$ cat config.mk
export PLATFORM = asap7
export DESIGN_NAME = dff_pipe
export DESIGN_NICKNAME = d
export VERILOG_FILES = /design/src/rtl/dff_pipe.sv
export SDC_FILE = /design/constraint.sdc
export NUM_CORES = 1
export LEC_CHECK = 0
export ABC_AREA = 1
export BUFFER_PORTS_ARGS = -buffer_cell BUFx2_ASAP7_75t_R
export CAP_MARGIN = 20
export CORE_ASPECT_RATIO = 1.25
export CORE_MARGIN = 1
export CORE_UTILIZATION = 50
export CORNER = WC
export CTS_CLUSTER_DIAMETER = 20
export DETAILED_ROUTE_END_ITERATION = 7
export GPL_TIMING_DRIVEN = 1
export PLACE_DENSITY = 0.75
export SETUP_SLACK_MARGIN = 15.0
export SLEW_MARGIN = 10
export SYNTH_ARGS = -nofsm -noshare
export SYNTH_HDL_FRONTEND = slang
export SYNTH_SLANG_ARGS = --single-unit
$ cat constraint.sdc
# times in ps, capacitances in fF
create_clock -name clk -period 360 [get_ports clk]
set_input_delay 72 -clock clk [delete_from_list [all_inputs] [get_ports clk]]
set_output_delay 72 -clock clk [all_outputs]
set_load 2 [all_outputs]
$ cat src/rtl/dff_pipe.sv
// dff_pipe: WIDTH-bit word registered through DEPTH stages with valid/ready handshake,
// bubble collapsing and flush. Define DFF_PIPE_OCC_EN to add the occ counter port.
module dff_pipe #(
  parameter int               WIDTH     = 8,
  parameter int               DEPTH     = 4,
  parameter logic [WIDTH-1:0] RESET_VAL = '0
) (
  input  logic             clk,
  input  logic             clear,
  input  logic             flush,
  input  logic [WIDTH-1:0] d,
  input  logic             in_valid,
  output logic             in_ready,
  output logic [WIDTH-1:0] q,
  output logic [WIDTH-1:0] qbar,
  output logic             out_valid,
  input  logic             out_ready
`ifdef DFF_PIPE_OCC_EN
  ,
  output logic [$clog2(DEPTH+1)-1:0] occ
`endif
);

  logic [DEPTH-1:0] vld_q, vld_d;
  logic [WIDTH-1:0] data_q [DEPTH];
  logic [WIDTH-1:0] data_d [DEPTH];
  logic [DEPTH-1:0] adv;

  // A stage advances when it is empty or everything downstream of it moves.
  always_comb begin : adv_chain
    logic carry;
    adv   = '0;
    carry = out_ready;
    for (int i = DEPTH - 1; i >= 0; i--) begin
      carry  = ~vld_q[i] | carry;
      adv[i] = carry;
    end
  end

  // NOTE: every next-state signal takes its hold value first, so no path can infer a latch.
  always_comb begin
    vld_d  = vld_q;
    data_d = data_q;
    if (adv[0]) begin
      vld_d[0] = in_valid & ~flush;
      if (in_valid & ~flush) data_d[0] = d;
    end
    for (int i = 1; i < DEPTH; i++) begin
      if (adv[i]) begin
        vld_d[i] = vld_q[i-1];
        if (vld_q[i-1]) data_d[i] = data_q[i-1];
      end
    end
    // Flush drops every word but freezes the data so q keeps its last value.
    if (flush) begin
      vld_d  = '0;
      data_d = data_q;
    end
  end

  // NOTE: state registers use non-blocking assignments so all stages update from pre-edge values.
  // NOTE: data registers are reset too, because q exposes stage DEPTH-1 directly.
  always_ff @(posedge clk) begin
    if (clear) begin
      vld_q <= '0;
      for (int i = 0; i < DEPTH; i++) data_q[i] <= RESET_VAL;
    end else begin
      vld_q  <= vld_d;
      data_q <= data_d;
    end
  end

  assign in_ready  = adv[0] & ~flush;
  assign out_valid = vld_q[DEPTH-1];
  assign q         = data_q[DEPTH-1];
  assign qbar      = ~data_q[DEPTH-1];

`ifdef DFF_PIPE_OCC_EN
  localparam int OCC_W = $clog2(DEPTH + 1);

  logic [OCC_W-1:0] occ_q, occ_d;
  logic             accept, consume;

  assign accept  = in_valid & in_ready;
  assign consume = out_valid & out_ready;

  always_comb begin
    occ_d = occ_q;
    if (flush)                  occ_d = '0;
    else if (accept & ~consume) occ_d = occ_q + OCC_W'(1);
    else if (consume & ~accept) occ_d = occ_q - OCC_W'(1);
  end

  always_ff @(posedge clk) begin
    if (clear) occ_q <= '0;
    else       occ_q <= occ_d;
  end

  assign occ = occ_q;
`endif

endmodule

# Word-level counts from Yosys, hierarchy flattened
# Cells that the tools add are included.
# classes
bitwise	12
n_reduce_logical	5
# op_table
cell	n
AND reduction 3 bit	4
NOT 8 bit	1
NOT 1 bit	5
bitwise OR 1 bit	4
bitwise AND 1 bit	2
OR reduction 2 bit	1
# totals
wordCells	25
input_bits	13
register_bits	36
output_inout_bits	18

# Longest topological paths before layout
# Gate-level depths: netlist (run 1).
# depth
depth_word	6
mapped_depth	7
ltp_nobuf	5

# Worst setup path before layout (run 1)
# Ideal clock, no wire load.
# synth_path
path_type	register -> output
startpoint	register vld_q[2]
endpoint	output port in_ready
stages_incl_launch_ff	6
arrival_ps	256.5
n_path_buf	1
path_slack_ps	31.5
required_ps	288.0
path_cell_list	DFFHQNx1 > INVx2 > NAND3x2 > BUFx3 > NOR2x1 > NOR2x1
# synth_between
elab_chain_len	5
# synth_lines
item	line_no	rtl
start: declaration	24	logic [DEPTH-1:0] vld_q, vld_d;
start signal: assignment	68	vld_q <= vld_d;
NOT 1 bit	35	carry = ~vld_q[i] | carry;
bitwise OR 1 bit (3 in series)	35	
bitwise AND 1 bit	73	assign in_ready = adv[0] & ~flush;
end: declaration	13	output logic in_ready,
# Every way passes these cells.

# Final worst setup path (run 1)
# layout_path
startpoint	register vld_q[3]
endpoint	output port in_ready
# layout_between
elab_chain_len	6
# layout_lines
item	line_no
NOT 1 bit	35
bitwise OR 1 bit (4 in series)	35
bitwise AND 1 bit	73
# Every way passes these cells.

==> results of run 1 <==
repair_timing:
| action | in CTS | in global routing |
|---|---|---|
| setup endpoints to repair | 1 | 9 |
| pin swaps | 2 | 2 |
| setup buffers | 5 | 1 |
| hold buffers | 0 | 0 |
| resized for setup | 2 | 2 |
how the worst max path moves through the flow:
stage / slack (ps) / start / to
final: -25 / vld_q[3]$_SDFFE_PP0P_ / in_ready
after global routing: -39 / vld_q[3]$_SDFFE_PP0P_ / in_ready
after CTS: -28 / vld_q[3]$_SDFFE_PP0P_ / in_ready
after detailed placement: 28 / vld_q[2]$_SDFFE_PP0P_ / data_q[30]$_SDFFE_PP0P_
after global placement: 32 / vld_q[2]$_SDFFE_PP0P_ / data_q[30]$_SDFFE_PP0P_
after floorplan: 32 / vld_q[2]$_SDFFE_PP0P_ / in_ready
state kept, by name, indices dropped and copies added, names as in the netlist:
name,cells
data_q,24
q,8
vld_q,4
layout by cell type, fill, tap and decap left out, drive strengths merged:
cell type and count:
BUF 50, DFFHQN 36, INV 23, NOR2 21, AOI21 17, OAI21 16
OA21 11, AND2 11, AO21 9, OR3 8, AND3 7, NAND2 3
NAND3 1, NOR3 1
power by group through the flow:
stage / sequential (mW) / combinational, mW / clock, mW
finish: 0.0969 / 0.0182 / 0.0627
global route: 0.0970 / 0.0192 / 0.0661
CTS: 0.0968 / 0.0182 / 0.0637
detailed placement: 0.101 / 0.0180 / 0
global placement: 0.101 / 0.0176 / 0
floorplan: 0.101 / 0.0152 / 0
metrics by stage:
stage / util, % / power, mW / worst slack, ps / setup TNS (ps)
floorplan: - / 0.116 / 31.5 / 0
global placement: 58.1 / 0.118 / 31.9 / 0
detailed placement: 58.1 / 0.119 / 27.7 / 0
CTS: 60.8 / 0.179 / -28.1 / -28.1
global route: 61.1 / 0.182 / -38.5 / -38.5
finish: 61.1 / 0.178 / -24.6 / -24.6
final cells by class:
class,instances,area [sq um]
Fill cell,254,18.3
Multi-Input combinational cell,105,11.4
Timing Repair Buffer,42,3.16
Tap cell,56,1.63
Inverter,23,1.06
Sequential cell,36,10.5
Clock buffer,8,0.889
kinds of logic (layout without fill, tap and decap cells):
logic type | after synthesis | count (layout) | share of synthesized area, %
AO/OA/AOI/OAI | 53 | 53 | 23.7
buffers and inverters | 38 | 73 | 9.84
flip-flops | 36 | 36 | 43.2
AND/OR/NAND/NOR | 52 | 52 | 23.3
metal layers:
layer / routed length [um] / part of all wire, %
M2: 119 / 36
M7: 0 / 0
M4: 29 / 8.8
M5: 11 / 3.3
M3: 169 / 51
M6: 0 / 0
worst max-delay path, cell delays in order (launching register included):
cell and delay [ps]:
DFFHQNx1 100, NOR2x2 33, NAND3x2 25, NOR2x1 26, NOR2x1 21, BUFx3 31
==> results.txt, run 1 <==
Power Density: 6200 mW/mm^2
DRT iter0 DRCs: 10
Starting Density: 51.8%
gr ovfl total: 0
hold path endpoint: data_q[30]$_SDFFE_PP0P_
largest net degree at the start of global routing: 19
Int Power: 0.137 mW
Worst Clk Skew: 7.02 ps
RSZ-0062 raised after global routing: true
DIE HEIGHT: 9.80 um
min-delay src: d[6]
Clock power frac: 35.3%
violated checks: setup timing
M4 Resource Use GR: 2.90%
cell with the most instances after synthesis: DFFHQNx1
Hold Crit Class: in2reg
DRC: 0
placed instance count: 256
share of post-route cells with drive strength above 1: 41.1%
Reg2Reg Launch Point: vld_q[3]$_SDFFE_PP0P_
Area growth, synth to finish: 17.9%
Hold Path Depth: 3
max_slew headroom: 53.1%
number of H-tree levels: 2
routed via count: 1,419
RR Endpoint: data_q[26]$_SDFFE_PP0P_
Final Instance Count excl. Fillers: 270
NumNets Final: 226
Placement Cell Area: 27.3 sq um
FFs w/ async S/R, synth: 0%
Max Fanout on Critical Path: 2
I/O pin count: 31
Final Cell Area: 28.7 sq um
Fin Hold WS: 25.9 ps
R2R Setup Slk: 26 ps
Clock Path Buffers: 2
post-detailed-routing wire length: 329 um
clock sink total: 36
post-route minimum period: 385 ps
Clk Latency, worst-skew pair: 76 ps
post-route clock period utilization: 107%
CP Data Required Time: 288 ps
ys flop type: DFFHQNx1
Chip Width: 8.24 um
M2 Usage GRT: 11.2%
dpl hpwl: 265 um
Vias/cell: 5.26
post-synthesis net count: 192
per-cell routed wire length: 1.22 um
total die area: 80.7 sq um
Final Max Tran Viols: 0
flops & latches, synth: 36
IO Port Bufs: 30
Max VDD drop: 1.35 mV
Syn. warnings: 1
busiest grt layer: M3
Gate power share: 10.2%
core area: 46.9 sq um
R2R depth: 7
Hold Fails Final Rpt: 0
max_cap viols: 0
critical path arrival: 313 ps
Leak: 355 nW
Critical Path Sink Type: primary output
# setup viols final: 1
Global Route M3 Usage: 12.1%
cell area after synthesis: 24.3 sq um
Rows: 28
CTS Buf Count: 5
post-route setup slack: -24.6 ps
Clock Tree Root: BUFx2
Netlist cell types: 21
Flop pwr share: 54.5%
Sw Ratio: 22.9%
Worst-path clk slew: 50 ps
post-synth top area cell: DFFHQNx1
top cells by area, synth: DFFHQNx1, AOI21x1, OAI21x1
P_sw: 0.0408 mW
TritonRoute pass-1 iters: 2
CTS tree: built
status: finished, violations left
fmax: 2600 MHz
Final ANT Viol Nets: 0
Total GRT Usage: 5.80%
vias in the first global route: 1,488
first-pass GRT wire length: 613 um
Tightest Pin Transition: 150 ps
post-synthesis cell count: 179
most frequent cells after synthesis: DFFHQNx1, INVx1, AOI21x1
syn avg cell area: 0.136 sq um
GPL Wtd Cong: 0.503
Setup crit start kind: flip-flop
crit path kind: reg2out
post-synthesis sequential area ratio: 43.2%
share of the synthesized area in the top cell type: 43.2%
n_diodes: 0
No activity file was read; power rests on OpenSTA's default activity.
==> run 2, diff against run 1 <==
--- a/config.mk
+++ b/config.mk
@@ -10,12 +10,12 @@
 export CAP_MARGIN = 20
 export CORE_ASPECT_RATIO = 1.25
 export CORE_MARGIN = 1
-export CORE_UTILIZATION = 50
+export CORE_UTILIZATION = 44
 export CORNER = WC
 export CTS_CLUSTER_DIAMETER = 20
 export DETAILED_ROUTE_END_ITERATION = 7
 export GPL_TIMING_DRIVEN = 1
-export PLACE_DENSITY = 0.75
+export PLACE_DENSITY = 0.68
 export SETUP_SLACK_MARGIN = 15.0
 export SLEW_MARGIN = 10
 export SYNTH_ARGS = -nofsm -noshare
==> results.txt, run 2 (synthesized netlist as in run 1, its figures left out) <==
Starting Density: 45.5% (was 51.8%)
Reg2Reg Launch Point: vld_q[3]$_SDFFE_PP0P_ (unchanged)
DRT iter0 DRCs: 15 (was 10)
DR WL M3: 170 um (was 169 um)
Tightest Pin Transition: 148 ps (was 150 ps)
Pwr Total: 0.165 mW (was 0.178 mW)
Power Density: 5780 mW/mm^2 (was 6200 mW/mm^2)
Area growth, synth to finish: 17.7% (was 17.9%)
IO Port Bufs: 30 (unchanged)
placed instance count: 260 (was 256)
commonest non-fill, non-tap cells in the layout: BUFx2, DFFHQNx1, INVx1 (unchanged)
post-route clock period utilization: 106% (was 107%)
Max VDD drop: 1.38 mV (was 1.35 mV)
vias in the first global route: 1,375 (was 1,488)
# setup viols final: 1 (unchanged)
status: finished, violations left (unchanged)
Crit path largest cell delay: 100 ps (about the same)
I/O pin count: 31 (unchanged)
number of H-tree levels: 2 (unchanged)
clock sink total: 36 (unchanged)
critical path, cell by cell: NOR2x2 > NAND3x2 > NOR2x1 > NOR2x1 > BUFx3 (unchanged)
Final Cell Area: 28.6 sq um (was 28.7 sq um)
DIE HEIGHT: 10.3 um (was 9.80 um)
critical path arrival: 309 ps (was 313 ps)
max_slew headroom: 53.8% (was 53.1%)
GPL Wtd Cong: 0.496 (was 0.503)
first-pass GRT wire length: 580 um (was 613 um)
Hold Fails Final Rpt: 0 (unchanged)
share of post-route cells with drive strength above 1: 41.3% (was 41.1%)
commonest non-fill, non-tap cell in the layout: BUFx2 (unchanged)
post-route setup slack: -21.2 ps (was -24.6 ps)
Critical Path Sink Type: primary output (unchanged)
gr ovfl total: 0 (unchanged)
Crit. Startpoint: vld_q[3]$_SDFFE_PP0P_ (unchanged)
DR WL M4: 22 um (was 29 um)
TritonRoute pass-1 iters: 2 (unchanged)
DRC: 0 (unchanged)
largest net degree at the start of global routing: 17 (was 19)
RSZ-0062 raised after global routing: true (unchanged)
per-cell routed wire length: 1.21 um (was 1.22 um)
crit path kind: reg2out (unchanged)
slowest stage cell on the critical path: DFFHQNx1 (unchanged)
Worst-path clk slew: 50 ps (about the same)
Max Fanout on Critical Path: 2 (unchanged)
Worst Clk Skew: 8.27 ps (was 7.02 ps)
total die area: 89.1 sq um (was 80.7 sq um)
violated checks: setup timing (unchanged)
Rows: 30 (was 28)
post-detailed-routing wire length: 331 um (was 329 um)
Vias/cell: 5.15 (was 5.26)
routed via count: 1,407 (was 1,419)
Clock Path Buffers: 2 (unchanged)
CTS Buf Count: 5 (unchanged)
Placement Cell Area: 27.4 sq um (was 27.3 sq um)
NumNets Final: 226 (unchanged)
Hold Crit Class: in2reg (unchanged)
dpl ws: 26.2 ps (was 27.7 ps)
cell mode on critical path: NOR2x1 (unchanged)
core area: 53.4 sq um (was 46.9 sq um)
Clk Latency, worst-skew pair: 76 ps (about the same)
dpl hpwl: 269 um (was 265 um)
Final Instance Count excl. Fillers: 273 (was 270)
Final Util: 53.6% (was 61.1%)
Total GRT Usage: 5.00% (was 5.80%)
min-delay src: clear (was d[6])
Final Max Tran Viols: 0 (unchanged)
Final ANT Viol Nets: 0 (unchanged)
Chip Width: 8.65 um (was 8.24 um)
Clock Tree Root: BUFx2 (unchanged)
CTS tree: built (unchanged)
Top reg by flops: data_q (unchanged)
n_diodes: 0 (unchanged)
Setup crit start kind: flip-flop (unchanged)
Fin Hold WS: 12.8 ps (was 25.9 ps)
max reg flops: 24 (unchanged)
M2 WL: 126 um (was 119 um)
fmax: 2620 MHz (was 2600 MHz)
CP Data Required Time: 288 ps (about the same)
setup_tns: -21.2 ps (was -24.6 ps)
cts hold-fix bufs: 0 (unchanged)
post-route minimum period: 381 ps (was 385 ps)
Leak: 352 nW (was 355 nW)
max_cap viols: 0 (unchanged)
[run 2: where the power goes]
| part | leakage [nW] | switching [mW] | internal, mW | total, mW |
|---|---|---|---|---|
| sequential | 93.1 | 0.00134 | 0.0955 | 0.0969 |
| clock | 9.90 | 0.0276 | 0.0223 | 0.0499 |
| combinational | 249 | 0.00995 | 0.00826 | 0.0185 |
| total | 352 | 0.0388 | 0.126 | 0.165 |
[run 2: per-layer routing]
metal | up-vias | global-route usage (%) | share of wire, %
M5 | 0 | 2.12 | 3.3
M2 | 714 | 9.49 | 38
M4 | 14 | 2.69 | 6.6
M1 | 633 | - | -
M6 | 0 | 0 | 0
M7 | - | 0 | 0
M3 | 46 | 10.1 | 51
[run 2: layout make-up]
class                   count  area [sq um]
fillers                   288          24.8
multi-input cells         105          11.4
flip-flops and latches     36          10.5
repair buffers             42          3.22
well taps                  60          1.75
inverters                  23          1.08
clock buffers               7         0.642
[run 2: final timing paths]
path                        endpoint  slack [ps]  cells past startpoint
max                         in_ready         -21                      5
min          data_q[23]$_SDFFE_PP0P_          13                      2
max reg2reg  data_q[30]$_SDFFE_PP0P_          28                      7
min reg2reg   data_q[8]$_SDFFE_PP0P_          89                      2
[run 2: repair_timing]
| action | CTS | global route |
|---|---|---|
| setup endpoints to repair | 1 | 6 |
| cloned | 0 | 1 |
| setup buffers | 4 | 2 |
| pin swaps | 2 | 4 |
| resized for setup | 5 | 2 |
[run 2: critical path, delay by kind of cell, from the launching register on]
family	cells	cell delay [ps]
flip-flops	1	100
buffers and inverters	1	31
AND/OR/NAND/NOR	4	101
==> run 3, diff against run 2 <==
--- a/config.mk
+++ b/config.mk
@@ -16,7 +16,8 @@
 export DETAILED_ROUTE_END_ITERATION = 7
 export GPL_TIMING_DRIVEN = 1
 export PLACE_DENSITY = 0.68
-export SETUP_SLACK_MARGIN = 15.0
+export RECOVER_POWER = 25
+export SETUP_SLACK_MARGIN = 30.0
 export SLEW_MARGIN = 10
 export SYNTH_ARGS = -nofsm -noshare
 export SYNTH_HDL_FRONTEND = slang
==> results.txt, run 3 (synthesized netlist as in run 1, its figures left out) <==
status: finished, violations left (unchanged)
violated checks: setup timing (unchanged)
Critical Path Sink Type: primary output (unchanged)
DRT iter0 DRCs: 14 (was 15)
Total GRT Usage: 5.07% (was 5.00%)
# setup viols final: 9 (was 1)
I/O pin count: 31 (unchanged)
cts hold-fix bufs: 0 (unchanged)
post-route minimum period: 381 ps (about the same)
CTS tree: built (unchanged)
Final Max Tran Viols: 0 (unchanged)
number of H-tree levels: 2 (unchanged)
Clk Latency, worst-skew pair: 76 ps (about the same)
Clock Tree Root: BUFx2 (unchanged)
Worst-path clk slew: 50 ps (about the same)
post-route setup slack: -21.5 ps (was -21.2 ps)
Vias/cell: 5.26 (was 5.15)
DIE HEIGHT: 10.3 um (unchanged)
Clock Path Buffers: 2 (unchanged)
max_slew headroom: 53.2% (was 53.8%)
commonest non-fill, non-tap cell in the layout: BUFx2 (unchanged)
dpl hpwl: 269 um (unchanged)
Starting Density: 45.5% (unchanged)
gr ovfl total: 0 (unchanged)
Final ANT Viol Nets: 0 (unchanged)
dpl ws: 26.2 ps (unchanged)
per-cell routed wire length: 1.29 um (was 1.21 um)
DRC: 0 (unchanged)
CTS Buf Count: 5 (unchanged)
TritonRoute pass-1 iters: 2 (unchanged)
total die area: 89.1 sq um (unchanged)
Power Density: 5650 mW/mm^2 (was 5780 mW/mm^2)
Worst Clk Skew: 8.27 ps (about the same)
n_diodes: 0 (unchanged)
post-route clock period utilization: 106% (about the same)
Leak: 371 nW (was 352 nW)
Setup crit start kind: flip-flop (unchanged)
Hold Crit Class: in2reg (unchanged)
vias in the first global route: 1,392 (was 1,375)
Rows: 30 (unchanged)
Max Fanout on Critical Path: 2 (unchanged)
max reg flops: 24 (unchanged)
register area: 10.5 sq um (unchanged)
Final Util: 55.0% (was 53.6%)
GPL Wtd Cong: 0.496 (unchanged)
crit path kind: reg2out (unchanged)
IO Port Bufs: 30 (unchanged)
R2R Setup Slk: -19 ps (was 28 ps)
Top reg by flops: data_q (unchanged)
largest net degree at the start of global routing: 17 (unchanged)
multi-input logic area: 11.7 sq um (was 11.4 sq um)
critical path arrival: 309 ps (about the same)
max_cap viols: 0 (unchanged)
fmax: 2620 MHz (about the same)
CP Data Required Time: 288 ps (about the same)
RSZ-0062 raised after global routing: true (unchanged)
Hold Fails Final Rpt: 0 (unchanged)
first-pass GRT wire length: 585 um (was 580 um)
clock sink total: 36 (unchanged)
Tightest Pin Transition: 150 ps (was 148 ps)
share of post-route cells with drive strength above 1: 42.4% (was 41.3%)
core area: 53.4 sq um (unchanged)
Max VDD drop: 1.38 mV (about the same)
commonest non-fill, non-tap cells in the layout: BUFx2, DFFHQNx1, INVx1 (unchanged)
fill cell count: 286 (was 288)
post-detailed-routing wire length: 357 um (was 331 um)
Area growth, synth to finish: 20.7% (was 17.7%)
Chip Width: 8.65 um (unchanged)
routed via count: 1,457 (was 1,407)
NumNets Final: 230 (was 226)
## run 3: cell types whose count changed in the layout (fill, tap and decap cells not counted), sizes merged
cell	before	now
BUF	49	52
NOR3	1	2
## run 3: metrics by stage
step | TNS (ps) | hold slack [ps] | total power, mW | cell area [sq um] | std cells
global placement | 0 | 97.1 | 0.118 | 27.4 | 260
detailed placement | 0 | 97.0 | 0.119 | 27.4 | 260
global route | -286 | 7.52 | 0.171 | 29.3 | 277
CTS | -172 | 9.17 | 0.167 | 28.8 | 274
finish | -133 | 14.3 | 0.166 | 29.3 | 277
floorplan | 0 | 85.3 | 0.116 | 24.3 | 179
## run 3: worst paths after layout
path | from | cells past startpoint | end
setup / recovery | vld_q[3]$_SDFFE_PP0P_ | 5 | in_ready
hold / removal | clear | 2 | data_q[23]$_SDFFE_PP0P_
setup reg to reg | vld_q[3]$_SDFFE_PP0P_ | 9 | data_q[28]$_SDFFE_PP0P_
hold reg to reg | data_q[16]$_SDFFE_PP0P_ | 2 | data_q[8]$_SDFFE_PP0P_
## run 3: cell type report
cell class / count / share of cell area [%]
Clock buffer: 7 / 2.19
Sequential cell: 36 / 35.8
Timing Repair Buffer: 45 / 12.5
Multi-Input combinational cell: 106 / 39.9
Tap cell: 60 / 5.96
Inverter: 23 / 3.68
## run 3: critical path, cell delays in order, from the launching register on
cell      delay, ps
DFFHQNx1        101
NOR2x2           33
NAND3x2          24
NOR2x1           24
NOR2x1           20
BUFx3            31
## run 3: per-layer routing
layer | up-vias | GRT usage (%) | wire length, um
M4 | 14 | 2.78 | 22
M1 | 644 | - | -
M5 | 0 | 2.12 | 12
M2 | 747 | 9.24 | 129
M6 | 0 | 0 | 0
M3 | 52 | 10.5 | 192
M7 | - | 0 | 0
## run 3: what timing repair did
action,CTS,global route
gates cloned,1,2
setup buffers,6,1
resized for setup,10,9
pin swaps,10,4
setup endpoints to repair,9,34
## run 3: power breakdown
part	internal (mW)	switching [mW]
Sequential	0.0955	0.00134
Clock	0.0223	0.0277
Combinational	0.00834	0.0102
Total	0.126	0.0392
